**src/rtl/mem_access_unit_if.sv**
```systemverilog
// Memory-side request/acknowledge bus between the load/store sequencer and
// the unified instruction/data memory.
interface mem_access_unit_if;
    logic        req;
    logic        we;
    logic [31:0] addr;
    logic [3:0]  be;
    logic [31:0] wdata;
    logic        ack;
    logic [31:0] rdata;

    modport master (output req, we, addr, be, wdata, input ack, rdata);
    modport slave  (input req, we, addr, be, wdata, output ack, rdata);
endinterface

```
**src/rtl/mem_access_unit.sv**
```systemverilog
// Load/store sequencer: one access per request, byte-enable generation, store
// lane replication, load extension, and misalignment/timeout reporting.
module mem_access_unit #(
    parameter int TIMEOUT = 16
) (
    input  logic        i_clk,
    input  logic        i_rst,
    input  logic        i_req,
    input  logic        i_we,
    input  logic [2:0]  i_funct3,
    input  logic [31:0] i_addr,
    input  logic [31:0] i_wdata,
    output logic [31:0] o_rdata,
    output logic        o_busy,
    output logic        o_done,
    output logic        o_misaligned,
    output logic        o_timeout,
    mem_access_unit_if.master mem
);
    localparam int CW = $clog2(TIMEOUT) + 1;

    typedef enum logic [1:0] {S_IDLE, S_ACCESS, S_DONE, S_FAULT} state_t;

    state_t        r_state, w_next;
    logic          r_we, r_tmo;
    logic [2:0]    r_f3;
    logic [31:0]   r_addr, r_wdata, r_rdata;
    logic [CW-1:0] r_cnt;

    logic          w_bad, w_access, w_expire;
    logic [31:0]   w_shift, w_load, w_mwdata;
    logic [7:0]    w_byte;
    logic [15:0]   w_half;
    logic [3:0]    w_be;

    // Illegal encodings, unsigned stores, and misaligned halves/words all fault.
    always_comb begin
        w_bad = 1'b0;
        case (i_funct3)
            3'b000:  w_bad = 1'b0;
            3'b001:  w_bad = i_addr[0];
            3'b010:  w_bad = |i_addr[1:0];
            3'b100:  w_bad = i_we;
            3'b101:  w_bad = i_we | i_addr[0];
            default: w_bad = 1'b1;
        endcase
    end

    assign w_access = (r_state == S_ACCESS);
    assign w_expire = (r_cnt == CW'(TIMEOUT - 1));

    always_comb begin
        w_next = r_state;
        case (r_state)
            S_IDLE:   if (i_req) w_next = w_bad ? S_FAULT : S_ACCESS;
            S_ACCESS: if (mem.ack || w_expire) w_next = S_DONE;
            default:  w_next = S_IDLE;
        endcase
    end

    always_ff @(posedge i_clk) begin
        if (!i_rst) begin
            r_state <= S_IDLE;
            r_we    <= 1'b0;
            r_tmo   <= 1'b0;
            r_f3    <= 3'b000;
            r_addr  <= 32'd0;
            r_wdata <= 32'd0;
            r_rdata <= 32'd0;
            r_cnt   <= '0;
        end else begin
            r_state <= w_next;
            case (r_state)
                S_IDLE: begin
                    r_cnt <= '0;
                    r_tmo <= 1'b0;
                    if (i_req) begin
                        r_we    <= i_we;
                        r_f3    <= i_funct3;
                        r_addr  <= i_addr;
                        r_wdata <= i_wdata;
                    end
                end
                S_ACCESS: begin
                    r_cnt <= r_cnt + 1'b1;
                    // A late ack on the expiry cycle still wins over the timeout.
                    if (mem.ack) begin
                        if (!r_we) r_rdata <= w_load;
                    end else if (w_expire) begin
                        r_tmo <= 1'b1;
                    end
                end
                default: ;
            endcase
        end
    end

    assign w_shift = mem.rdata >> {r_addr[1:0], 3'b000};
    assign w_byte  = w_shift[7:0];
    assign w_half  = r_addr[1] ? mem.rdata[31:16] : mem.rdata[15:0];

    always_comb begin
        w_load   = mem.rdata;
        w_be     = 4'b1111;
        w_mwdata = r_wdata;
        case (r_f3[1:0])
            2'b00: begin
                w_load   = r_f3[2] ? {24'd0, w_byte} : {{24{w_byte[7]}}, w_byte};
                w_be     = 4'b0001 << r_addr[1:0];
                w_mwdata = {4{r_wdata[7:0]}};
            end
            2'b01: begin
                w_load   = r_f3[2] ? {16'd0, w_half} : {{16{w_half[15]}}, w_half};
                w_be     = r_addr[1] ? 4'b1100 : 4'b0011;
                w_mwdata = {2{r_wdata[15:0]}};
            end
            default: ;
        endcase
    end

    assign mem.req      = w_access;
    assign mem.we       = w_access & r_we;
    assign mem.addr     = w_access ? {r_addr[31:2], 2'b00} : 32'd0;
    assign mem.be       = w_access ? w_be : 4'd0;
    assign mem.wdata    = w_access ? w_mwdata : 32'd0;

    assign o_rdata      = r_rdata;
    assign o_busy       = (r_state != S_IDLE);
    assign o_done       = (r_state == S_DONE) || (r_state == S_FAULT);
    assign o_misaligned = (r_state == S_FAULT);
    assign o_timeout    = (r_state == S_DONE) && r_tmo;
endmodule

```
**src/flat_wrapper.sv**
```systemverilog
// flat-port wrapper written by rule: the top's interface ports become plain ports
module mem_access_unit_flat 
#(
    parameter int TIMEOUT = 16
)
  (i_clk, i_rst, i_req, i_we, i_funct3, i_addr, i_wdata, o_rdata, o_busy, o_done, o_misaligned, o_timeout, mem_req, mem_we, mem_addr, mem_be, mem_wdata, mem_ack, mem_rdata);
  mem_access_unit_if mem_i ();
  input  logic i_clk;
  input  logic i_rst;
  input  logic i_req;
  input  logic i_we;
  input  logic [2:0] i_funct3;
  input  logic [31:0] i_addr;
  input  logic [31:0] i_wdata;
  output logic [31:0] o_rdata;
  output logic o_busy;
  output logic o_done;
  output logic o_misaligned;
  output logic o_timeout;
  output wire logic [$bits(mem_i.req)-1:0] mem_req;
  output wire logic [$bits(mem_i.we)-1:0] mem_we;
  output wire logic [$bits(mem_i.addr)-1:0] mem_addr;
  output wire logic [$bits(mem_i.be)-1:0] mem_be;
  output wire logic [$bits(mem_i.wdata)-1:0] mem_wdata;
  input wire logic [$bits(mem_i.ack)-1:0] mem_ack;
  input wire logic [$bits(mem_i.rdata)-1:0] mem_rdata;
  assign mem_req = mem_i.req;
  assign mem_we = mem_i.we;
  assign mem_addr = mem_i.addr;
  assign mem_be = mem_i.be;
  assign mem_wdata = mem_i.wdata;
  assign mem_i.ack = mem_ack;
  assign mem_i.rdata = mem_rdata;
  mem_access_unit #(.TIMEOUT(TIMEOUT)) u_core (.i_clk(i_clk), .i_rst(i_rst), .i_req(i_req), .i_we(i_we), .i_funct3(i_funct3), .i_addr(i_addr), .i_wdata(i_wdata), .o_rdata(o_rdata), .o_busy(o_busy), .o_done(o_done), .o_misaligned(o_misaligned), .o_timeout(o_timeout), .mem(mem_i));
endmodule
```
**config.mk**
```make
export PLATFORM = asap7
export DESIGN_NAME = mem_access_unit_flat
export DESIGN_NICKNAME = d
export VERILOG_FILES = /design/src/rtl/mem_access_unit_if.sv /design/src/rtl/mem_access_unit.sv /design/src/flat_wrapper.sv
export SDC_FILE = /design/constraint.sdc
export NUM_CORES = 1
export LEC_CHECK = 0
export ABC_AREA = 1
export BUFFER_PORTS_ARGS = -buffer_cell BUFx2_ASAP7_75t_R
export CAP_MARGIN = 0
export CELL_PAD_IN_SITES_DETAIL_PLACEMENT = 0
export CELL_PAD_IN_SITES_GLOBAL_PLACEMENT = 1
export CORE_ASPECT_RATIO = 0.6
export CORE_MARGIN = 0.75
export CORE_UTILIZATION = 36
export CORNER = BC
export CTS_CLUSTER_SIZE = 20
export DETAILED_ROUTE_END_ITERATION = 10
export PLACE_DENSITY_LB_ADDON = 0.1
export RECOVER_POWER = 50
export REMOVE_ABC_BUFFERS = 1
export SETUP_SLACK_MARGIN = 30.0
export SLEW_MARGIN = 15
export SYNTH_ARGS = -nofsm -noshare
export SYNTH_HDL_FRONTEND = slang
export SYNTH_SLANG_ARGS = --single-unit
```
**constraint.sdc**
```tcl
# times in ps, capacitances in fF
create_clock -name i_clk -period 200 [get_ports i_clk]
set_clock_uncertainty 20 [all_clocks]
set_input_delay 10 -clock i_clk [delete_from_list [all_inputs] [get_ports i_clk]]
set_output_delay 10 -clock i_clk [all_outputs]
set_load 2 [all_outputs]
```
**asap7_excerpts/config.mk**
```make
# Excerpt of asap7/config.mk
# A value set with ?= is a default, which the design's own settings replace.
export DONT_USE_CELLS          = *x1p*_ASAP7* *xp*_ASAP7*
export DONT_USE_CELLS          += SDF* ICG*
export PLACE_DENSITY ?= 0.60
export MIN_ROUTING_LAYER       ?= M2
export MIN_CLK_ROUTING_LAYER   ?= M4
export MAX_ROUTING_LAYER       ?= M7
```
**asap7_excerpts/tech.lef**
```lef
# Excerpt of asap7/lef/asap7_tech_1x_201209.lef
LAYER M1
  TYPE ROUTING ;
  DIRECTION VERTICAL ;
  PITCH 0.036 ;
  WIDTH 0.018 ;
END M1
LAYER M2
  TYPE ROUTING ;
  DIRECTION HORIZONTAL ;
  WIDTH 0.018 ;
  PITCH 0.045 0.036 ;
END M2
LAYER M3
  TYPE ROUTING ;
  DIRECTION VERTICAL ;
  PITCH 0.036 ;
  WIDTH 0.018 ;
END M3
LAYER M4
  TYPE ROUTING ;
  DIRECTION HORIZONTAL ;
  PITCH 0.048 ;
  WIDTH 0.024 ;
END M4
LAYER M5
  TYPE ROUTING ;
  DIRECTION VERTICAL ;
  PITCH 0.048 ;
  WIDTH 0.024 ;
END M5
LAYER M6
  TYPE ROUTING ;
  DIRECTION HORIZONTAL ;
  PITCH 0.064 ;
  WIDTH 0.032 ;
END M6
LAYER M7
  TYPE ROUTING ;
  DIRECTION VERTICAL ;
  PITCH 0.064 ;
  WIDTH 0.032 ;
  TYPE ROUTING ;
  DIRECTION VERTICAL ;
END M7
# Excerpt of asap7/lef/asap7sc7p5t_28_R_1x_220121a.lef
SITE asap7sc7p5t
  CLASS CORE ;
  SIZE 0.054 BY 0.270 ;
END asap7sc7p5t
```
**asap7_excerpts/setRC.tcl**
```tcl
# Excerpt of asap7/setRC.tcl
# Resistance in kohm and capacitance in fF, per um of wire. Final timing uses extracted values instead.
set_layer_rc -layer M2 -resistance 4.62311E-02 -capacitance 1.84542E-01
set_layer_rc -layer M3 -resistance 3.63251E-02 -capacitance 1.53955E-01
set_layer_rc -layer M4 -resistance 2.03083E-02 -capacitance 1.89434E-01
set_layer_rc -layer M5 -resistance 1.93005E-02 -capacitance 1.71593E-01
set_layer_rc -layer M6 -resistance 1.18619E-02 -capacitance 1.76146E-01
set_layer_rc -layer M7 -resistance 1.25311E-02 -capacitance 1.47030E-01
set_wire_rc -signal -resistance 3.23151E-02 -capacitance 1.73323E-01
set_wire_rc -clock -resistance 5.13971E-02 -capacitance 1.44549E-01
```
**asap7_excerpts/cells.lib**
```liberty
/* An excerpt, not the whole library; the values are those that the flow read. It holds, for a
   selection of cell families, the type with the most total area after synthesis (run 1). Some cells
   of the worst setup path after layout (run 1) are included. Delay tables are given for some arcs
   of that path, cut to the rows and columns near its slews and loads. Where several tables fit an
   arc's edges, the slowest sets its delay; tables that set no delay on this path are left out. All
   files have the units and conditions of the first. Other cells, attributes and tables are omitted.
   */
/* asap7/lib/NLDM/asap7sc7p5t_AO_RVT_FF_nldm_211120.lib.gz */
library (asap7sc7p5t_AO_RVT_FF_nldm_211120) {
  delay_model : table_lookup;
  capacitive_load_unit (1,ff);
  leakage_power_unit : "1pW";
  time_unit : "1ps";
  voltage_unit : "1V";
  nom_temperature : 0;
  nom_voltage : 0.77;
  operating_conditions (PVT_0P77V_0C) {
    process : 1;
    temperature : 0;
    voltage : 0.77;
  }
  cell (AOI21x1_ASAP7_75t_R) {
    area : 0.11664;
    leakage_power () {
      value : 80.7926;
    }
    pin (Y) {
      direction : output;
      function : "(!A1 * !B) + (!A2 * !B)";
      max_capacitance : 23.04;
    }
    pin (A1) {
      direction : input;
      capacitance : 1.23979;
    }
    pin (A2) {
      direction : input;
      capacitance : 1.08977;
    }
    pin (B) {
      direction : input;
      capacitance : 1.24162;
    }
  }
}
/* asap7/lib/NLDM/asap7sc7p5t_INVBUF_RVT_FF_nldm_220122.lib.gz */
library (asap7sc7p5t_INVBUF_RVT_FF_nldm_211120) {
  lu_table_template (delay_template_7x7_x1) {
    variable_1 : input_net_transition;
    variable_2 : total_output_net_capacitance;
  }
  cell (BUFx6f_ASAP7_75t_R) {
    area : 0.1458;
    pin (Y) {
      direction : output;
      function : "A";
      max_capacitance : 184.32;
      timing () {
        related_pin : "A";
        timing_sense : positive_unate;
        timing_type : combinational;
        cell_rise (delay_template_7x7_x1) {
          index_1 ("20, 40");
          index_2 ("2.88, 5.76");
          values ( \
            "15.2904, 17.0001", \
            "18.7636, 20.5212" \
          );
        }
      }
    }
    pin (A) {
      direction : input;
      capacitance : 1.33316;
    }
  }
  cell (INVx3_ASAP7_75t_R) {
    area : 0.0729;
    pin (Y) {
      direction : output;
      function : "!A";
      max_capacitance : 92.16;
      timing () {
        related_pin : "A";
        timing_sense : negative_unate;
        timing_type : combinational;
        cell_fall (delay_template_7x7_x1) {
          index_1 ("20, 40, 80");
          index_2 ("1.44, 2.88, 5.76");
          values ( \
            "6.05869, 8.23703, 11.5694", \
            "7.5174, 10.3766, 14.8628", \
            "9.16174, 12.9761, 18.9832" \
          );
        }
      }
    }
    pin (A) {
      direction : input;
      capacitance : 1.95945;
    }
  }
}
/* asap7/lib/NLDM/asap7sc7p5t_OA_RVT_FF_nldm_211120.lib.gz */
library (asap7sc7p5t_OA_RVT_FF_nldm_211120) {
  lu_table_template (delay_template_7x7_x1) {
    variable_1 : input_net_transition;
    variable_2 : total_output_net_capacitance;
  }
  cell (OA21x2_ASAP7_75t_R) {
    area : 0.10206;
    leakage_power () {
      value : 118.393;
    }
    pin (Y) {
      direction : output;
      function : "(A1 * B) + (A2 * B)";
      max_capacitance : 92.16;
      timing () {
        related_pin : "B";
        timing_sense : positive_unate;
        timing_type : combinational;
        when : "(A1 * !A2)";
        cell_rise (delay_template_7x7_x1) {
          index_1 ("5, 10");
          index_2 ("1.44, 2.88, 5.76");
          values ( \
            "16.2206, 18.7715, 23.1502", \
            "17.1387, 19.688, 24.067" \
          );
        }
      }
    }
    pin (A1) {
      direction : input;
      capacitance : 0.618357;
    }
    pin (A2) {
      direction : input;
      capacitance : 0.64849;
    }
    pin (B) {
      direction : input;
      capacitance : 0.636321;
    }
  }
}
/* asap7/lib/NLDM/asap7sc7p5t_SIMPLE_RVT_FF_nldm_211120.lib.gz */
library (asap7sc7p5t_SIMPLE_RVT_FF_nldm_250407) {
  lu_table_template (delay_template_7x7) {
    variable_1 : input_net_transition;
    variable_2 : total_output_net_capacitance;
  }
  cell (AND3x1_ASAP7_75t_R) {
    area : 0.08748;
    cell_leakage_power : 64.4823;
    leakage_power () {
      value : 64.4823;
    }
    pin (Y) {
      direction : output;
      function : "(A * B * C)";
      max_capacitance : 46.08;
    }
    pin (A) {
      direction : input;
      capacitance : 0.653322;
    }
    pin (B) {
      direction : input;
      capacitance : 0.612447;
    }
    pin (C) {
      direction : input;
      capacitance : 0.645417;
    }
  }
  cell (NOR2x2_ASAP7_75t_R) {
    area : 0.1458;
    pin (Y) {
      direction : output;
      function : "(!A * !B)";
      max_capacitance : 92.16;
      timing () {
        related_pin : "A";
        timing_sense : negative_unate;
        timing_type : combinational;
        cell_rise (delay_template_7x7) {
          index_1 ("5, 10");
          index_2 ("11.52, 23.04, 46.08");
          values ( \
            "19.9704, 34.7929, 64.4084", \
            "21.2859, 36.1249, 65.7731" \
          );
        }
      }
    }
    pin (A) {
      direction : input;
      capacitance : 2.10831;
    }
    pin (B) {
      direction : input;
      capacitance : 2.22658;
    }
  }
}
/* asap7/lib/NLDM/asap7sc7p5t_SEQ_RVT_FF_nldm_220123.lib */
library (asap7sc7p5t_SEQ_RVT_FF_nldm_220123) {
  lu_table_template (delay_template_7x7) {
    variable_1 : input_net_transition;
    variable_2 : total_output_net_capacitance;
  }
  cell (DFFHQNx1_ASAP7_75t_R) {
    area : 0.2916;
    leakage_power () {
      value : 150.698;
    }
    pin (QN) {
      direction : output;
      function : "IQN";
      max_capacitance : 46.08;
      timing () {
        related_pin : "CLK";
        timing_sense : non_unate;
        timing_type : rising_edge;
        cell_rise (delay_template_7x7) {
          index_1 ("10, 20, 40");
          index_2 ("1.44, 2.88, 5.76");
          values ( \
            "38.6193, 44.0722, 53.2093", \
            "41.225, 46.6707, 55.7888", \
            "44.9369, 50.3807, 59.4977" \
          );
        }
      }
    }
    pin (CLK) {
      direction : input;
      capacitance : 0.52201;
    }
    pin (D) {
      direction : input;
      capacitance : 0.62135;
    }
    ff (IQN,IQNN) {
      clocked_on : "CLK";
      next_state : "!D";
    }
  }
}
```
Word-level counts from Yosys, hierarchy flattened
Cells that the tools add are included.
Storage, ports and cells
  memory bits (read-only): 0
  input port bits: 104
  word-level logic and storage cells: 59
  latch bits: 0
  RAM bits: 0
  memories kept: 0
  output and inout port bits: 106
  register bits: 108
Operators by class
  reduce and logical (&&, ||, !) cells: 13
  $lt $le $gt $ge: 0
  mux-type cells: 19
  bitwise gates (word level): 3
  equality and inequality tests: 13
  divide/modulo/power cells: 0
  add/sub/neg operators: 1
  shift operators: 2
  multiply operators: 0
Operator list (count)
  32-bit 2-to-1 mux: 4
  32-bit case mux with 2 select lines: 2
  32-bit by 5-bit >> shifter with 8-bit output: 1
  16-bit 2-to-1 mux: 1
  5-bit case mux with 2 select lines: 1
  4-bit 2-to-1 mux: 2
  2-bit inequality test (second input constant): 4
  4-bit case mux with 2 select lines: 1
  3-bit == test (second input constant): 2
  2-bit 2-to-1 mux: 3
  3-bit AND reduction: 2
  5-bit by 1-bit adder with 5-bit output (second input constant): 1
  5-bit by 4-bit == test with 1-bit output (second input constant): 1
  1-bit case mux with 5 select lines: 1
  2-bit by 1-bit == test with 1-bit output (second input constant): 2
  2-bit == test (second input constant): 2
  2-bit zero test: 2
  2-bit case mux with 2 select lines: 1
  2-bit AND reduction: 2
  2-bit nonzero test: 2
  1-bit by 2-bit left shift with 4-bit output (first input constant): 1
  3-bit by 1-bit == test with 1-bit output (second input constant): 1
  3-bit by 2-bit == test with 1-bit output (second input constant): 1
  3-bit zero test: 1
  8 further kinds: 10

Depth between registers and ports, before layout
Gate-level depths: netlist (run 1).
  word-level depth: 5
  gate-level depth with buffers: 8
  depth with buffers taken out: 7

Worst setup path after synthesis (run 1)
No wires, ideal clock.
  path kind: reg-to-reg
  start: register u_core.r_f3[1]
  end: register u_core.r_rdata[21] (netlist: u_core.o_rdata[21])
  arrival time: 157.5 ps
  library setup time: 15.3 ps
  clock period less this slack: 192.8 ps
  required time: 164.7 ps
  path slack: 7.2 ps
  cell stages (with the launch flop): 8
  buffers on the path: 1
  path through: DFFHQNx1 -> INVx2 -> NOR2x2 -> OAI21x1 -> NOR2x1 -> AOI21x1 -> BUFx6f -> AOI21x1
On the way
  longest elaborated chain between the ends: 2
  elaborated cells between the ends (all ways): 3
  classes of those cells: eq/ne (1); mux (1); reduce/logical (1)
Ends and longest elaborated chain
  start, declared: line mem_access_unit.sv:26  | logic [2:0] r_f3;
  start signal, assigned: line mem_access_unit.sv:79  | r_f3 <= i_funct3;
  2-bit by 1-bit == test with 1-bit output or 2-bit zero test (tied branches): line mem_access_unit.sv:106  | case (r_f3[1:0])
  32-bit case mux with 2 select lines (*): line mem_access_unit.sv:106
  end signal, assigned: line mem_access_unit.sv:88  | if (!r_we) r_rdata <= w_load;
  end, declared: line mem_access_unit.sv:27  | logic [31:0] r_addr, r_wdata, r_rdata;
Every way passes the cells marked *; elsewhere a longest branch is shown, timed or not.
A chain may end at the register's enable or synchronous reset.

Worst setup path after layout (run 1)
  start: register u_core.r_state[1]
  end: output mem_wdata[23]
On the way
  longest elaborated chain between the ends: 2
Ends and longest elaborated chain
  start, declared: line mem_access_unit.sv:24  | state_t r_state, w_next;
  start signal, assigned: line mem_access_unit.sv:72  | r_state <= w_next;
  2-bit by 1-bit == test with 1-bit output: line mem_access_unit.sv:49  | assign w_access = (r_state == S_ACCESS);
  32-bit 2-to-1 mux: line mem_access_unit.sv:125  | assign mem.wdata = w_access ? w_mwdata : 32'd0;
  end, declared: line flat_wrapper.sv:24  | output wire logic [$bits(mem_i.wdata)-1:0] mem_wdata;
No other way between the ends.

Cells and area after synthesis (run 1), for the excerpt's cell types
Instances and area
  DFFHQNx1: count 108, area of all instances 31.493 µm²
  OA21x2: count 153, area of all instances 15.615 µm²
  AOI21x1: count 73, area of all instances 8.515 µm²
  AND3x1: count 58, area of all instances 5.074 µm²
  BUFx6f: count 7, area of all instances 1.021 µm²
  NOR2x2: count 3, area of all instances 0.437 µm²
  INVx3: count 1, area of all instances 0.073 µm²
  types not in the excerpt (24): count 319, area of all instances 24.480 µm²
  total: count 722, area of all instances 86.707 µm²

Cell delays on the worst setup path of the routed design (run 1)
With extracted wires. A load is pins plus wire; the timer also models wire resistance, so a delay can differ from the table's value at that load.
Start of the path
  path kind: reg-to-output
  clock arrival at the launching flip-flop: 50.0 ps
Arcs
  DFFHQNx1: timing arc CLK->QN, edges rise->rise, input wire delay 0.0 ps, input slew 20.9 ps, fanout 2, load 2.90 fF, arc delay 46.8 ps
  INVx3: timing arc A->Y, edges rise->fall, input wire delay 0.2 ps, input slew 26.2 ps, fanout 2, load 2.62 fF, arc delay 8.3 ps
  BUFx6f: timing arc A->Y, edges fall->fall, input wire delay 0.4 ps, input slew 10.7 ps, fanout 2, load 4.28 fF, arc delay 14.1 ps
  NOR2x2: timing arc A->Y, edges fall->rise, input wire delay 0.7 ps, input slew 7.8 ps, fanout 7, load 11.63 fF, arc delay 19.9 ps
  BUFx6f: timing arc A->Y, edges rise->rise, input wire delay 0.7 ps, input slew 39.8 ps, fanout 2, load 2.46 fF, arc delay 18.4 ps
  OA21x2: timing arc B->Y, edges rise->rise, input wire delay 0.2 ps, input slew 6.9 ps, fanout 1, load 0.69 fF, arc delay 15.2 ps
  OA21x2: timing arc B->Y, edges rise->rise, input wire delay 0.1 ps, input slew 6.5 ps, fanout 1, load 1.53 fF, arc delay 16.6 ps
  BUFx3: timing arc A->Y, edges rise->rise, input wire delay 0.3 ps, input slew 9.4 ps, fanout 1, load 2.22 fF, arc delay 13.8 ps
At the end point
  arrival time: 205.8 ps
  required time: 170.0 ps
  path slack: -35.8 ps

==> metrics.log, run 1 <==
[metrics] Reg2Reg Setup Slack: -19 ps
[metrics] distinct cell type count of the synthesized netlist: 31
[metrics] cells along the critical path: INVx3, BUFx6f, NOR2x2, BUFx6f, OA21x2, OA21x2, BUFx3
[metrics] post-route standard cell area excluding fillers: 159 µm²
[metrics] Setup WS post-layout: -35.8 ps
[metrics] register clock-pin slew on the reported worst setup and hold paths: 21 ps
[metrics] core occupancy in the finished layout: 67.1%
[metrics] crit path max-delay cell type: DFFHQNx1_ASAP7_75t_R
[metrics] pin count of the biggest net entering global routing: 37
[metrics] I/O pins: 210
[metrics] transition time at the pin with the least slew margin: 84.6 ps
[metrics] start point of the worst min-delay path: i_we
[metrics] fraction of the mapped netlist area in adder cells: 0%
[metrics] initial core utilization: 36.5%
[metrics] post-synthesis sequential area ratio: 36.3%
[metrics] required time of the critical path: 170 ps
[metrics] TritonCTS clock tree: built
[metrics] mean instance size in the synthesized netlist: 0.120 µm²
[metrics] normalized max-slew margin: 73.6%
[metrics] Setup-failing EPs final: 163
[metrics] post-synthesis share of cell area spent on xor and xnor gates: 0%
[metrics] final-layout worst hold slack: 3.01 ps
[metrics] CTS sink count: 108
[metrics] 1st-iter DRT viols: 90
[metrics] arrival time at the worst endpoint: 206 ps
[metrics] largest family of logic cells by synthesized area: compound AO/OA/AOI/OAI gates
[metrics] share of the clock period used by the worst path: 118%
[metrics] number of nets in the layout: 1595
[metrics] Total Routing Usage GR: 11.7%
[metrics] violations in the final reports: negative setup slack
[metrics] max-capacitance violation count: 0
[metrics] kind of end point of the critical path: output port
[metrics] maximum ir drop on the vdd rail: 0.00622 V
[metrics] chip height: 13.5 µm
[metrics] synthesized-area fraction occupied by and/or/nand/nor cells: 14.0%
[metrics] largest driver fanout on the critical path: 7
[metrics] first-pass iteration count of the detailed router: 4
[metrics] compound-gate portion of the synthesized area: 37.9%
[metrics] Max Root-Sink Buffers: 2
[metrics] dominant cell by count in the synthesized netlist: OA21x2_ASAP7_75t_R
[metrics] number of remaining DRC errors: 0
[metrics] Yosys top cell by area: DFFHQNx1_ASAP7_75t_R
[metrics] leakage power figure: 0.111 µW
[metrics] commonest cells in the netlist: 153 x OA21x2_ASAP7_75t_R, 108 x DFFHQNx1_ASAP7_75t_R, 105 x INVx1_ASAP7_75t_R
[metrics] final period demand of the worst path: 236 ps
[metrics] setup repair after global routing missed its margin: true
[metrics] area of the mapped netlist: 86.7 µm²
[metrics] Layout Area Growth over Synthesis: 83.6%
[metrics] Ys Warns: 1
[metrics] Die W: 21.5 µm
[metrics] cell types with the largest area share after synthesis: DFFHQNx1_ASAP7_75t_R 36%, OA21x2_ASAP7_75t_R 18%, AOI21x1_ASAP7_75t_R 9.8%
[metrics] standard cell core area: 237 µm²
[metrics] worst flop-to-flop path startpoint: u_core.r_state[1]
[metrics] average routed wire per standard cell: 2.05 µm
[metrics] Top FF cell, synth: DFFHQNx1_ASAP7_75t_R
[metrics] count of placed standard cells including taps: 998
[metrics] floorplan die area: 291 µm²
[metrics] upper clock frequency limit: 4.24 GHz
[metrics] count of nets left with antenna violations after detail routing: 0
[metrics] number of register bits inferred by synthesis: 108
[metrics] Ant. Diodes: 0
[metrics] first-pass GRT wire length: 4260 µm
[metrics] Worst setup startpoint: u_core.r_state[1]
[metrics] cts bufs inserted: 9
[metrics] type of the setup path with the least slack: reg2out
[metrics] total grt overflow: 0
[metrics] clock latency on the worst-skew pair: 51 ps
[metrics] critical path's largest stage delay: 47 ps
[metrics] endpoint of the most critical register-to-register path: u_core.r_wdata[25]
[metrics] Non-Filler Instances: 1583
[metrics] type of origin of the critical path: flop
[metrics] layout cell share with drive strength beyond 1: 69.8%
[metrics] count of standard-cell rows: 44
[metrics] area fraction of the dominant cell type after synthesis: 36.3%
[metrics] root buf cell: BUFx4_ASAP7_75t_R
[metrics] Final Hold Violating Endpoints: 0
[metrics] Final Routed Wirelength: 3240 µm
[metrics] cell depth of the worst flop-to-flop path: 9
[metrics] DPL Wire Length: 1750 µm
[metrics] power density over the cells: 16300 mW/mm²
[metrics] classification of the worst-slack hold path: in2reg
[metrics] status: finished, violations left
[metrics] post-synthesis async set-or-reset flop share: 0%
[metrics] number of global-route vias before repair: 8428
[metrics] Post-Place Setup Slack: 5.39 ps
[metrics] via count: 10100
[metrics] number of buffer cells added on primary ports: 207
[metrics] cells after synthesis: 722
[metrics] last weighted congestion value of the routability-driven placer: 0.554
[metrics] final number of max-transition violations: 0
[metrics] Vias/cell: 6.41
[metrics] Worst setup endpoint: mem_wdata[23]
[metrics] fillers: 1151
[metrics] level count of the clock H-tree: 3
[metrics] Placed Area: 104 µm²
state kept, by name (all words and copies together) (netlist names):
| register | flops |
|---|---|
| u_core.r_cnt | 5 |
| u_core.r_f3 | 3 |
| u_core.r_tmo | 1 |
| u_core.r_state | 2 |
| u_core.o_rdata | 32 |
| u_core.r_addr | 32 |
| u_core.r_wdata | 32 |
| u_core.r_we | 1 |
repair_timing:
| action | in CTS | in global routing |
|---|---|---|
| endpoints found under the hold margin | 104 | 98 |
| setup endpoints to repair | 166 | 180 |
| pin swaps | 58 | 35 |
| setup buffers | 41 | 19 |
| resized for setup | 206 | 92 |
| hold buffers | 217 | 256 |
| gates cloned | 27 | 10 |
cell families after synthesis:
| kind of cell | count (synthesis) |
|---|---|
| simple gates | 131 |
| flops | 108 |
| compound gates | 310 |
| other cells | 1 |
| buf+inv | 172 |
routing by layer:
metal | global-route usage (%) | wire length (µm) | vias up
M7 | 0 | 0 | -
M6 | 0 | 0 | 0
M5 | 2.97 | 116 | 0
M4 | 3.60 | 354 | 160
M3 | 20.8 | 1470 | 693
M2 | 29.8 | 1300 | 5371
M1 | - | - | 3925
metrics by stage:
| stage | total power [µW] | setup TNS [ps] |
|---|---|---|
| floorplan | 1430 | -25501 |
| global placement | 1630 | 0 |
| detailed placement | 1640 | 0 |
| CTS | 2380 | -1610 |
| global route | 2670 | -3311 |
| finish | 2600 | -2379 |
worst max-delay path, delay by kind of cell, from the launching register on:
| family | cells | cell delay (ps) |
|---|---|---|
| buffers and inverters | 4 | 55 |
| flip-flops | 1 | 47 |
| AND/OR/NAND/NOR | 1 | 20 |
| AO/OA/AOI/OAI | 2 | 32 |
worst min path at each step:
stage	end	slack, ps	cells after the start
global route	u_core.r_we	0.3	6
floorplan	u_core.r_cnt[2]	-8	1
CTS	u_core.r_state[1]	-28	4
detailed placement	u_core.r_wdata[21]	7	2
finish	u_core.r_we	3	6
global placement	u_core.r_wdata[18]	7	2
where the power goes:
group | leakage (µW) | total (µW) | internal, µW | switching [µW]
Combinational | 0.0921 | 1160 | 667 | 492
Clock | 0.00145 | 491 | 217 | 274
Sequential | 0.0177 | 952 | 912 | 40.1
cell usage in the layout (no fill, tap or decap):
cell type / synthesis / layout
AOI22x1_ASAP7_75t_R: 7 / 7
OA21x2_ASAP7_75t_R: 153 / 153
OA211x2_ASAP7_75t_R: 2 / 2
BUFx4f_ASAP7_75t_R: 1 / 5
NOR3x1_ASAP7_75t_R: 1 / 1
NOR2x2_ASAP7_75t_R: 3 / 8
INVx3_ASAP7_75t_R: 1 / 3
DFFHQNx1_ASAP7_75t_R: 108 / 104
INVx2_ASAP7_75t_R: 5 / 3
BUFx12f_ASAP7_75t_R: 0 / 28
BUFx2_ASAP7_75t_R: 39 / 616
OAI21x1_ASAP7_75t_R: 6 / 6
AND2x2_ASAP7_75t_R: 23 / 16
BUFx6f_ASAP7_75t_R: 7 / 68
AND3x1_ASAP7_75t_R: 58 / 57
AO22x2_ASAP7_75t_R: 0 / 1
AOI21x1_ASAP7_75t_R: 73 / 73
OR3x1_ASAP7_75t_R: 1 / 1
BUFx24_ASAP7_75t_R: 0 / 1
AND2x4_ASAP7_75t_R: 1 / 8
AO21x2_ASAP7_75t_R: 0 / 2
BUFx4_ASAP7_75t_R: 1 / 9
AOI211x1_ASAP7_75t_R: 8 / 8
INVx8_ASAP7_75t_R: 0 / 3
AO21x1_ASAP7_75t_R: 59 / 57
OR4x2_ASAP7_75t_R: 0 / 1
TIELOx1_ASAP7_75t_R: 1 / 2
INVx4_ASAP7_75t_R: 0 / 1
NAND2x1_ASAP7_75t_R: 10 / 9
INVx1_ASAP7_75t_R: 105 / 102
NAND3x2_ASAP7_75t_R: 0 / 2
NOR2x1_ASAP7_75t_R: 27 / 24
AND3x4_ASAP7_75t_R: 0 / 1
AO32x1_ASAP7_75t_R: 1 / 1
BUFx3_ASAP7_75t_R: 13 / 102
NAND2x2_ASAP7_75t_R: 3 / 4
BUFx10_ASAP7_75t_R: 0 / 1
DFFHQNx2_ASAP7_75t_R: 0 / 4
OR2x2_ASAP7_75t_R: 1 / 1
layout make-up:
type / instances / area, µm² / share of cell area (%)
multi-input cells: 443 / 46.4 / 29.1
tie cells: 2 / 0.0875 / 0.0550
clock buffers: 15 / 1.81 / 1.14
well taps: 88 / 2.57 / 1.61
flip-flops and latches: 108 / 31.6 / 19.8
repair inverters: 1 / 0.146 / 0.0916
repair buffers: 815 / 71.4 / 44.9
inverters: 111 / 5.23 / 3.29
Note: power is estimated with default switching activity, not from simulation.
==> run 2, diff against run 1 <==
--- a/config.mk
+++ b/config.mk
@@ -11,8 +11,7 @@
 export CELL_PAD_IN_SITES_DETAIL_PLACEMENT = 0
 export CELL_PAD_IN_SITES_GLOBAL_PLACEMENT = 1
 export CORE_ASPECT_RATIO = 0.6
-export CORE_MARGIN = 0.75
-export CORE_UTILIZATION = 36
+export CORE_UTILIZATION = 40
 export CORNER = BC
 export CTS_CLUSTER_SIZE = 20
 export DETAILED_ROUTE_END_ITERATION = 10
==> constraint.sdc (replaced) <==
# times in ps, capacitances in fF
create_clock -name i_clk -period 234 [get_ports i_clk]
set_clock_uncertainty 20 [all_clocks]
set_input_delay 11.7 -clock i_clk [delete_from_list [all_inputs] [get_ports i_clk]]
set_output_delay 11.7 -clock i_clk [all_outputs]
set_load 2 [all_outputs]
==> run 2 against run 1 <==
Against the previous run:
- via count is 1.4% lower
- first-iteration DRC count is 42% higher
- largest cell class unchanged
- non-clock buffer count is 46 lower
- cell count fell by 3.3%
- global-route usage down 0.24 points
- power down 16%
- critical path type unchanged
- sequential power is 15% lower
- largest power group unchanged
- the run still ends with negative setup slack unresolved
==> metrics.log, run 2 (synthesis gave the netlist of run 1 again) <==
[metrics] Non-Filler Instances: 1530 (was 1583)
[metrics] number of global-route vias before repair: 8213 (was 8428)
[metrics] normalized max-slew margin: 71.5% (was 73.6%)
[metrics] Reg2Reg Setup Slack: 6 ps (was -19 ps)
[metrics] count of placed standard cells including taps: 979 (was 998)
[metrics] required time of the critical path: 202 ps (was 170 ps)
[metrics] arrival time at the worst endpoint: 208 ps (was 206 ps)
[metrics] floorplan die area: 282 µm² (was 291 µm²)
[metrics] leading cell types in the layout, fill and taps excluded: 600 x BUFx2_ASAP7_75t_R, 153 x OA21x2_ASAP7_75t_R, 104 x DFFHQNx1_ASAP7_75t_R, 103 x INVx1_ASAP7_75t_R, 92 x BUFx3_ASAP7_75t_R (was 616 x BUFx2_ASAP7_75t_R, 153 x OA21x2_ASAP7_75t_R, 104 x DFFHQNx1_ASAP7_75t_R, 102 x INVx1_ASAP7_75t_R, 102 x BUFx3_ASAP7_75t_R)
[metrics] Setup-failing EPs final: 25 (was 163)
[metrics] count of standard-cell rows: 41 (was 44)
[metrics] Max Root-Sink Buffers: 2 (unchanged)
[metrics] transition time at the pin with the least slew margin: 91.1 ps (was 84.6 ps)
[metrics] via count: 10000 (was 10100)
[metrics] Power, Total: 2190 µW (was 2600 µW)
[metrics] layout cell share with drive strength beyond 1: 68.3% (was 69.8%)
[metrics] last weighted congestion value of the routability-driven placer: 0.565 (was 0.554)
[metrics] cts bufs inserted: 9 (unchanged)
[metrics] Ant. Diodes: 0 (unchanged)
[metrics] most common library cell in the layout ignoring fill and taps: BUFx2_ASAP7_75t_R (unchanged)
[metrics] Final Hold Violating Endpoints: 0 (unchanged)
[metrics] Final Routed Wirelength: 3210 µm (was 3240 µm)
[metrics] standard cell core area: 210 µm² (was 237 µm²)
[metrics] first-pass iteration count of the detailed router: 4 (unchanged)
[metrics] number of remaining DRC errors: 0 (unchanged)
[metrics] type of origin of the critical path: flop (unchanged)
[metrics] internal power of the cells: 1510 µW (was 1800 µW)
[metrics] switching part of the total power: 31.0% (about the same)
[metrics] count of nets left with antenna violations after detail routing: 0 (unchanged)
[metrics] initial core utilization: 41.3% (was 36.5%)
[metrics] setup repair after global routing missed its margin: true (unchanged)
[metrics] DPL Wire Length: 1750 µm (about the same)
[metrics] Vias/cell: 6.54 (was 6.41)
[metrics] max-capacitance violation count: 0 (unchanged)
[metrics] share of the clock period used by the worst path: 103%
[metrics] Comb power frac: 42.5% (was 44.5%)
[metrics] TritonCTS clock tree: built (unchanged)
[metrics] kind of end point of the critical path: output port (unchanged)
[metrics] number of nets in the layout: 1547 (was 1595)
[metrics] Die W: 21.0 µm (was 21.5 µm)
[metrics] type of the setup path with the least slack: reg2out (unchanged)
[metrics] final period demand of the worst path: 240 ps
[metrics] Total Routing Usage GR: 11.5% (was 11.7%)
[metrics] CTS sink count: 108 (unchanged)
[metrics] final-layout worst hold slack: 1.79 ps (was 3.01 ps)
[metrics] I/O pins: 210 (unchanged)
[metrics] status: finished, violations left (unchanged)
[metrics] number of buffer cells added on primary ports: 207 (unchanged)
[metrics] power density over the cells: 14300 mW/mm² (was 16300 mW/mm²)
[metrics] root buf cell: BUFx4_ASAP7_75t_R (unchanged)
[metrics] clock latency on the worst-skew pair: 51 ps (about the same)
[metrics] classification of the worst-slack hold path: in2reg (unchanged)
[metrics] total net switching power: 681 µW (was 806 µW)
[metrics] pin count of the biggest net entering global routing: 58 (was 37)
[metrics] part of the total power dissipated in the clock network: 20.4% (was 18.9%)
[metrics] register clock-pin slew on the reported worst setup and hold paths: 24 ps (was 21 ps)
[metrics] relative contribution of sequential cells to total power: 37.1% (was 36.6%)
[metrics] violations in the final reports: negative setup slack (unchanged)
[metrics] Layout Area Growth over Synthesis: 77.3% (was 83.6%)
[metrics] Total Neg Setup Slack: -91.1 ps (was -2379 ps)
[metrics] Setup WS post-layout: -5.85 ps (was -35.8 ps)
[metrics] first-pass GRT wire length: 4090 µm (was 4260 µm)
[metrics] 1st-iter DRT viols: 128 (was 90)
[metrics] largest driver fanout on the critical path: 8 (was 7)
[metrics] leakage power figure: 0.108 µW (was 0.111 µW)
[metrics] chip height: 13.4 µm (was 13.5 µm)
[metrics] upper clock frequency limit: 4.17 GHz
[metrics] level count of the clock H-tree: 3 (unchanged)
[metrics] average routed wire per standard cell: 2.10 µm (was 2.05 µm)
[metrics] final number of max-transition violations: 0 (unchanged)
[metrics] maximum ir drop on the vdd rail: 0.00623 V (was 0.00622 V)
[metrics] total grt overflow: 0 (unchanged)
==> run 2: cell count changes in the layout (fill, tap and decap cells not counted), moves of 3 or more <==
cell | before | now
AND2x4_ASAP7_75t_R | 8 | 5
BUFx6f_ASAP7_75t_R | 68 | 44
BUFx4f_ASAP7_75t_R | 5 | 2
BUFx3_ASAP7_75t_R | 102 | 92
BUFx12f_ASAP7_75t_R | 28 | 31
BUFx2_ASAP7_75t_R | 616 | 600
AND2x2_ASAP7_75t_R | 16 | 19
NOR2x2_ASAP7_75t_R | 8 | 4
==> run 2: per-stage QoR <==
step / setup slack, ps / utilization (%) / cell area (µm²)
after detailed placement: 33.7 / 48.6 / 102
final: -5.85 / 73.3 / 154
after global routing: -11.6 / 73.3 / 154
after CTS: -1.51 / 61.1 / 128
after global placement: 33.7 / 48.6 / 102
after floorplan: -227 / - / 81.5
==> run 2: path summary, 6_finish.rpt <==
check	from	to	cells past startpoint
max	u_core.r_state[0]	mem_be[1]	6
min	mem_rdata[23]	u_core.o_rdata[7]	7
max reg2reg	u_core.r_state[0]	u_core.o_rdata[14]	8
min reg2reg	u_core.r_tmo	u_core.r_tmo	1
==> run 2: area by class of cell <==
type                            instances  area (µm²)
Clock inverter                          2       0.146
Timing Repair inverter                  1      0.0875
Tie cell                                2      0.0875
Sequential cell                       108        31.6
Fill cell                            1049        56.1
Timing Repair Buffer                  769        66.9
Tap cell                               82        2.39
Multi-Input combinational cell        441        45.5
Clock buffer                           14        1.85
Inverter                              111        5.19
==> run 2: repair_timing <==
item,4_1_cts,5_1_grt
setup endpoints to repair,70,170
hold endpoints to repair,105,98
setup buffers,32,18
pin swaps,51,52
hold buffers,208,247
gates cloned,11,19
gates resized for setup,147,106
==> run 2: metal layers <==
metal	global-route usage, %	vias to the layer above	routed length [µm]
M5	3.92	0	149
M7	0	-	0
M6	0	0	0
M4	4.14	166	414
M1	-	3830	-
M2	28.0	5226	1180
M3	20.6	783	1460
==> run 2: power groups by stage <==
stage                     clock network (µW)  registers (µW)  logic [µW]
after floorplan                            0             854         371
after global placement                     0             840         543
after global routing                     465             816         962
after detailed placement                   0             840         546
final                                    448             813         933
after CTS                                448             812         743
==> run 2: worst max-delay path: stages (launching register included) <==
cell and delay (ps):
DFFHQNx1_ASAP7_75t_R 46, BUFx6f_ASAP7_75t_R 18, NOR2x1_ASAP7_75t_R 23, BUFx6f_ASAP7_75t_R 21
BUFx12f_ASAP7_75t_R 14, OA21x2_ASAP7_75t_R 16, BUFx2_ASAP7_75t_R 15
==> run 3, diff against run 2 <==
--- a/config.mk
+++ b/config.mk
@@ -8,7 +8,7 @@
 export ABC_AREA = 1
 export BUFFER_PORTS_ARGS = -buffer_cell BUFx2_ASAP7_75t_R
 export CAP_MARGIN = 0
-export CELL_PAD_IN_SITES_DETAIL_PLACEMENT = 0
+export CELL_PAD_IN_SITES_DETAIL_PLACEMENT = 1
 export CELL_PAD_IN_SITES_GLOBAL_PLACEMENT = 1
 export CORE_ASPECT_RATIO = 0.6
 export CORE_UTILIZATION = 40
==> run 3 against run 2 <==
Against the previous run:
- the flow still finishes with violations (negative setup slack)
- power decreased by 2.3%
- cell count decreased by 1.0%
- sequential share of layout area increased by 0.47 points
- global-route usage increased by 1.1 points
- hold slack got worse by 0.96 ps
- core utilization decreased by 1.7 points
- combinational power decreased by 0.6%
- register-to-register slack got worse by 13 ps
- wire length increased by 34%
- largest power group unchanged
==> metrics.log, run 3 (synthesis gave the netlist of run 1 again) <==
[metrics] status: finished, violations left (unchanged)
[metrics] violations in the final reports: negative setup slack (unchanged)
[metrics] power density over the cells: 14300 mW/mm² (about the same)
[metrics] count of nets left with antenna violations after detail routing: 0 (unchanged)
[metrics] Global Route M3 Usage: 24.4% (was 20.6%)
[metrics] 1st-iter DRT viols: 179 (was 128)
[metrics] M3 routed wirelength: 2160 µm (was 1460 µm)
[metrics] Setup-failing EPs final: 89 (was 25)
[metrics] Final Hold Violating Endpoints: 0 (unchanged)
[metrics] count of standard-cell rows: 41 (unchanged)
[metrics] last weighted congestion value of the routability-driven placer: 0.565 (unchanged)
[metrics] first-pass iteration count of the detailed router: 4 (unchanged)
[metrics] Non-Filler Instances: 1514 (was 1530)
[metrics] total grt overflow: 0 (unchanged)
[metrics] setup repair after global routing missed its margin: true (unchanged)
[metrics] leakage power figure: 0.104 µW (was 0.108 µW)
[metrics] Ant. Diodes: 0 (unchanged)
[metrics] transition time at the pin with the least slew margin: 91.2 ps (was 91.1 ps)
[metrics] Max Root-Sink Buffers: 2 (unchanged)
[metrics] number of global-route vias before repair: 8504 (was 8213)
[metrics] final period demand of the worst path: 243 ps (was 240 ps)
[metrics] DPL Wire Length: 1850 µm (was 1750 µm)
[metrics] required time of the critical path: 202 ps (about the same)
[metrics] TritonCTS clock tree: built (unchanged)
[metrics] root buf cell: BUFx4_ASAP7_75t_R (unchanged)
[metrics] via count: 10900 (was 10000)
[metrics] kind of end point of the critical path: output port (unchanged)
[metrics] DRT M2 WL: 1400 µm (was 1180 µm)
[metrics] initial core utilization: 41.3% (unchanged)
[metrics] Die W: 21.0 µm (unchanged)
[metrics] Total Routing Usage GR: 12.6% (was 11.5%)
[metrics] type of the setup path with the least slack: reg2out (unchanged)
[metrics] average routed wire per standard cell: 2.84 µm (was 2.10 µm)
[metrics] Vias/cell: 7.17 (was 6.54)
[metrics] standard cell core area: 210 µm² (unchanged)
[metrics] chip height: 13.4 µm (unchanged)
[metrics] cells along the critical path: BUFx6f, INVx4, BUFx6f, AO21x1, AO21x1, AND2x2, BUFx3 (was BUFx6f, NOR2x1, BUFx6f, BUFx12f, OA21x2, BUFx2)
[metrics] Power, Total: 2140 µW (was 2190 µW)
[metrics] level count of the clock H-tree: 3 (unchanged)
[metrics] clock latency on the worst-skew pair: 52 ps (was 51 ps)
[metrics] I/O pins: 210 (unchanged)
[metrics] max-capacitance violation count: 0 (unchanged)
[metrics] GR peak layer: M2 (unchanged)
[metrics] normalized max-slew margin: 71.5% (about the same)
[metrics] largest driver fanout on the critical path: 4 (was 8)
[metrics] count of placed standard cells including taps: 979 (unchanged)
[metrics] number of remaining DRC errors: 0 (unchanged)
[metrics] layout cell share with drive strength beyond 1: 68.4% (was 68.3%)
[metrics] final number of max-transition violations: 0 (unchanged)
[metrics] floorplan die area: 282 µm² (unchanged)
[metrics] crit path max-delay cell type: DFFHQNx1_ASAP7_75t_R (unchanged)
[metrics] register clock-pin slew on the reported worst setup and hold paths: 24 ps (about the same)
[metrics] share of the clock period used by the worst path: 104% (was 103%)
[metrics] pin count of the biggest net entering global routing: 58 (unchanged)
[metrics] leading cell types in the layout, fill and taps excluded: 589 x BUFx2_ASAP7_75t_R, 153 x OA21x2_ASAP7_75t_R, 108 x BUFx3_ASAP7_75t_R, 105 x DFFHQNx1_ASAP7_75t_R, 104 x INVx1_ASAP7_75t_R (was 600 x BUFx2_ASAP7_75t_R, 153 x OA21x2_ASAP7_75t_R, 104 x DFFHQNx1_ASAP7_75t_R, 103 x INVx1_ASAP7_75t_R, 92 x BUFx3_ASAP7_75t_R)
[metrics] CTS sink count: 108 (unchanged)
[metrics] number of buffer cells added on primary ports: 207 (unchanged)
[metrics] cts bufs inserted: 9 (unchanged)
[metrics] Final Routed Wirelength: 4300 µm (was 3210 µm)
[metrics] global-route track usage on M2: 29.2% (was 28.0%)
[metrics] M4 Track Usage GR: 4.07% (was 4.14%)
[metrics] Worst setup startpoint: u_core.r_f3[1] (was u_core.r_state[0])
[metrics] maximum ir drop on the vdd rail: 0.00488 V (was 0.00623 V)
[metrics] number of nets in the layout: 1532 (was 1547)
[metrics] upper clock frequency limit: 4.12 GHz (was 4.17 GHz)
[metrics] most common library cell in the layout ignoring fill and taps: BUFx2_ASAP7_75t_R (unchanged)
[metrics] final-layout worst hold slack: 0.826 ps (was 1.79 ps)
[metrics] start point of the worst min-delay path: i_wdata[29] (was mem_rdata[23])
[metrics] worst flop-to-flop path startpoint: u_core.r_state[1] (was u_core.r_state[0])
[metrics] arrival time at the worst endpoint: 211 ps (was 208 ps)
[metrics] type of origin of the critical path: flop (unchanged)
[metrics] Layout Area Growth over Synthesis: 73.3% (was 77.3%)
[metrics] classification of the worst-slack hold path: in2reg (unchanged)
[metrics] Detail Route M4 WL: 550 µm (was 414 µm)
[metrics] critical path's largest stage delay: 46 ps (about the same)
[metrics] Setup WS post-layout: -8.82 ps (was -5.85 ps)
[metrics] first-pass GRT wire length: 4440 µm (was 4090 µm)
[run 3: cell count changes in the layout (fill, tap and decap cells not counted), moves of 2 or more]
cell | previous run | this run
BUFx2_ASAP7_75t_R | 600 | 589
AND2x4_ASAP7_75t_R | 5 | 3
BUFx3_ASAP7_75t_R | 92 | 108
NOR2x2_ASAP7_75t_R | 4 | 15
NOR2x1_ASAP7_75t_R | 26 | 16
BUFx12f_ASAP7_75t_R | 31 | 24
BUFx6f_ASAP7_75t_R | 44 | 32
AND2x2_ASAP7_75t_R | 19 | 21
[run 3: worst max-delay path, delay by kind of cell (launching register included)]
kind                   cells  cell delay [ps]
buffers and inverters      4               53
flip-flops                 1               46
AO/OA/AOI/OAI              2               41
AND/OR/NAND/NOR            1               17
[run 3: final timing paths]
kind	end	slack (ps)	cells past startpoint
setup / recovery	mem_be[0]	-9	7
hold / removal	u_core.r_wdata[29]	0.8	6
setup reg to reg	u_core.r_addr[22]	-7	6
hold reg to reg	u_core.r_tmo	21	1
[run 3: cell type report]
cell class,instances,area [µm²]
clock buffer,12,1.34
fill,1865,59.6
tie,2,0.0875
inverter,111,5.16
timing repair buffer,754,63.5
sequential,108,31.5
multi-input combinational,442,46.0
clock inverter,3,0.248
tap,82,2.39
[run 3: routing by layer]
layer	part of all wire [%]	vias to the layer above
M4	13	215
M5	4.4	0
M2	33	5811
M6	0	0
M3	50	1025
M7	0	-
M1	-	3800
[run 3: repair_timing]
action / in CTS / in global routing
hold buffers: 209 / 236
gates cloned: 12 / 12
resized for setup: 178 / 68
setup buffers: 29 / 22
pin swaps: 40 / 49
hold endpoints to repair: 105 / 103
setup endpoints to repair: 70 / 150
[run 3: stage by stage]
stage                     setup slack [ps]  TNS [ps]  utilization [%]  area (µm²)
after CTS                          -0.0784   -0.0784             60.9         128
final                                -8.82      -282             71.6         150
after floorplan                       -227    -20705                -        81.5
after global placement                33.7         0             48.6         102
after detailed placement              32.6         0             48.6         102
after global routing                 -13.3      -562             71.6         150
[run 3: report_power, final]
part	internal (µW)	total [µW]	switching, µW
combinational	494	927	433
clock	146	397	251
sequential	779	821	41.3
total	1420	2140	725
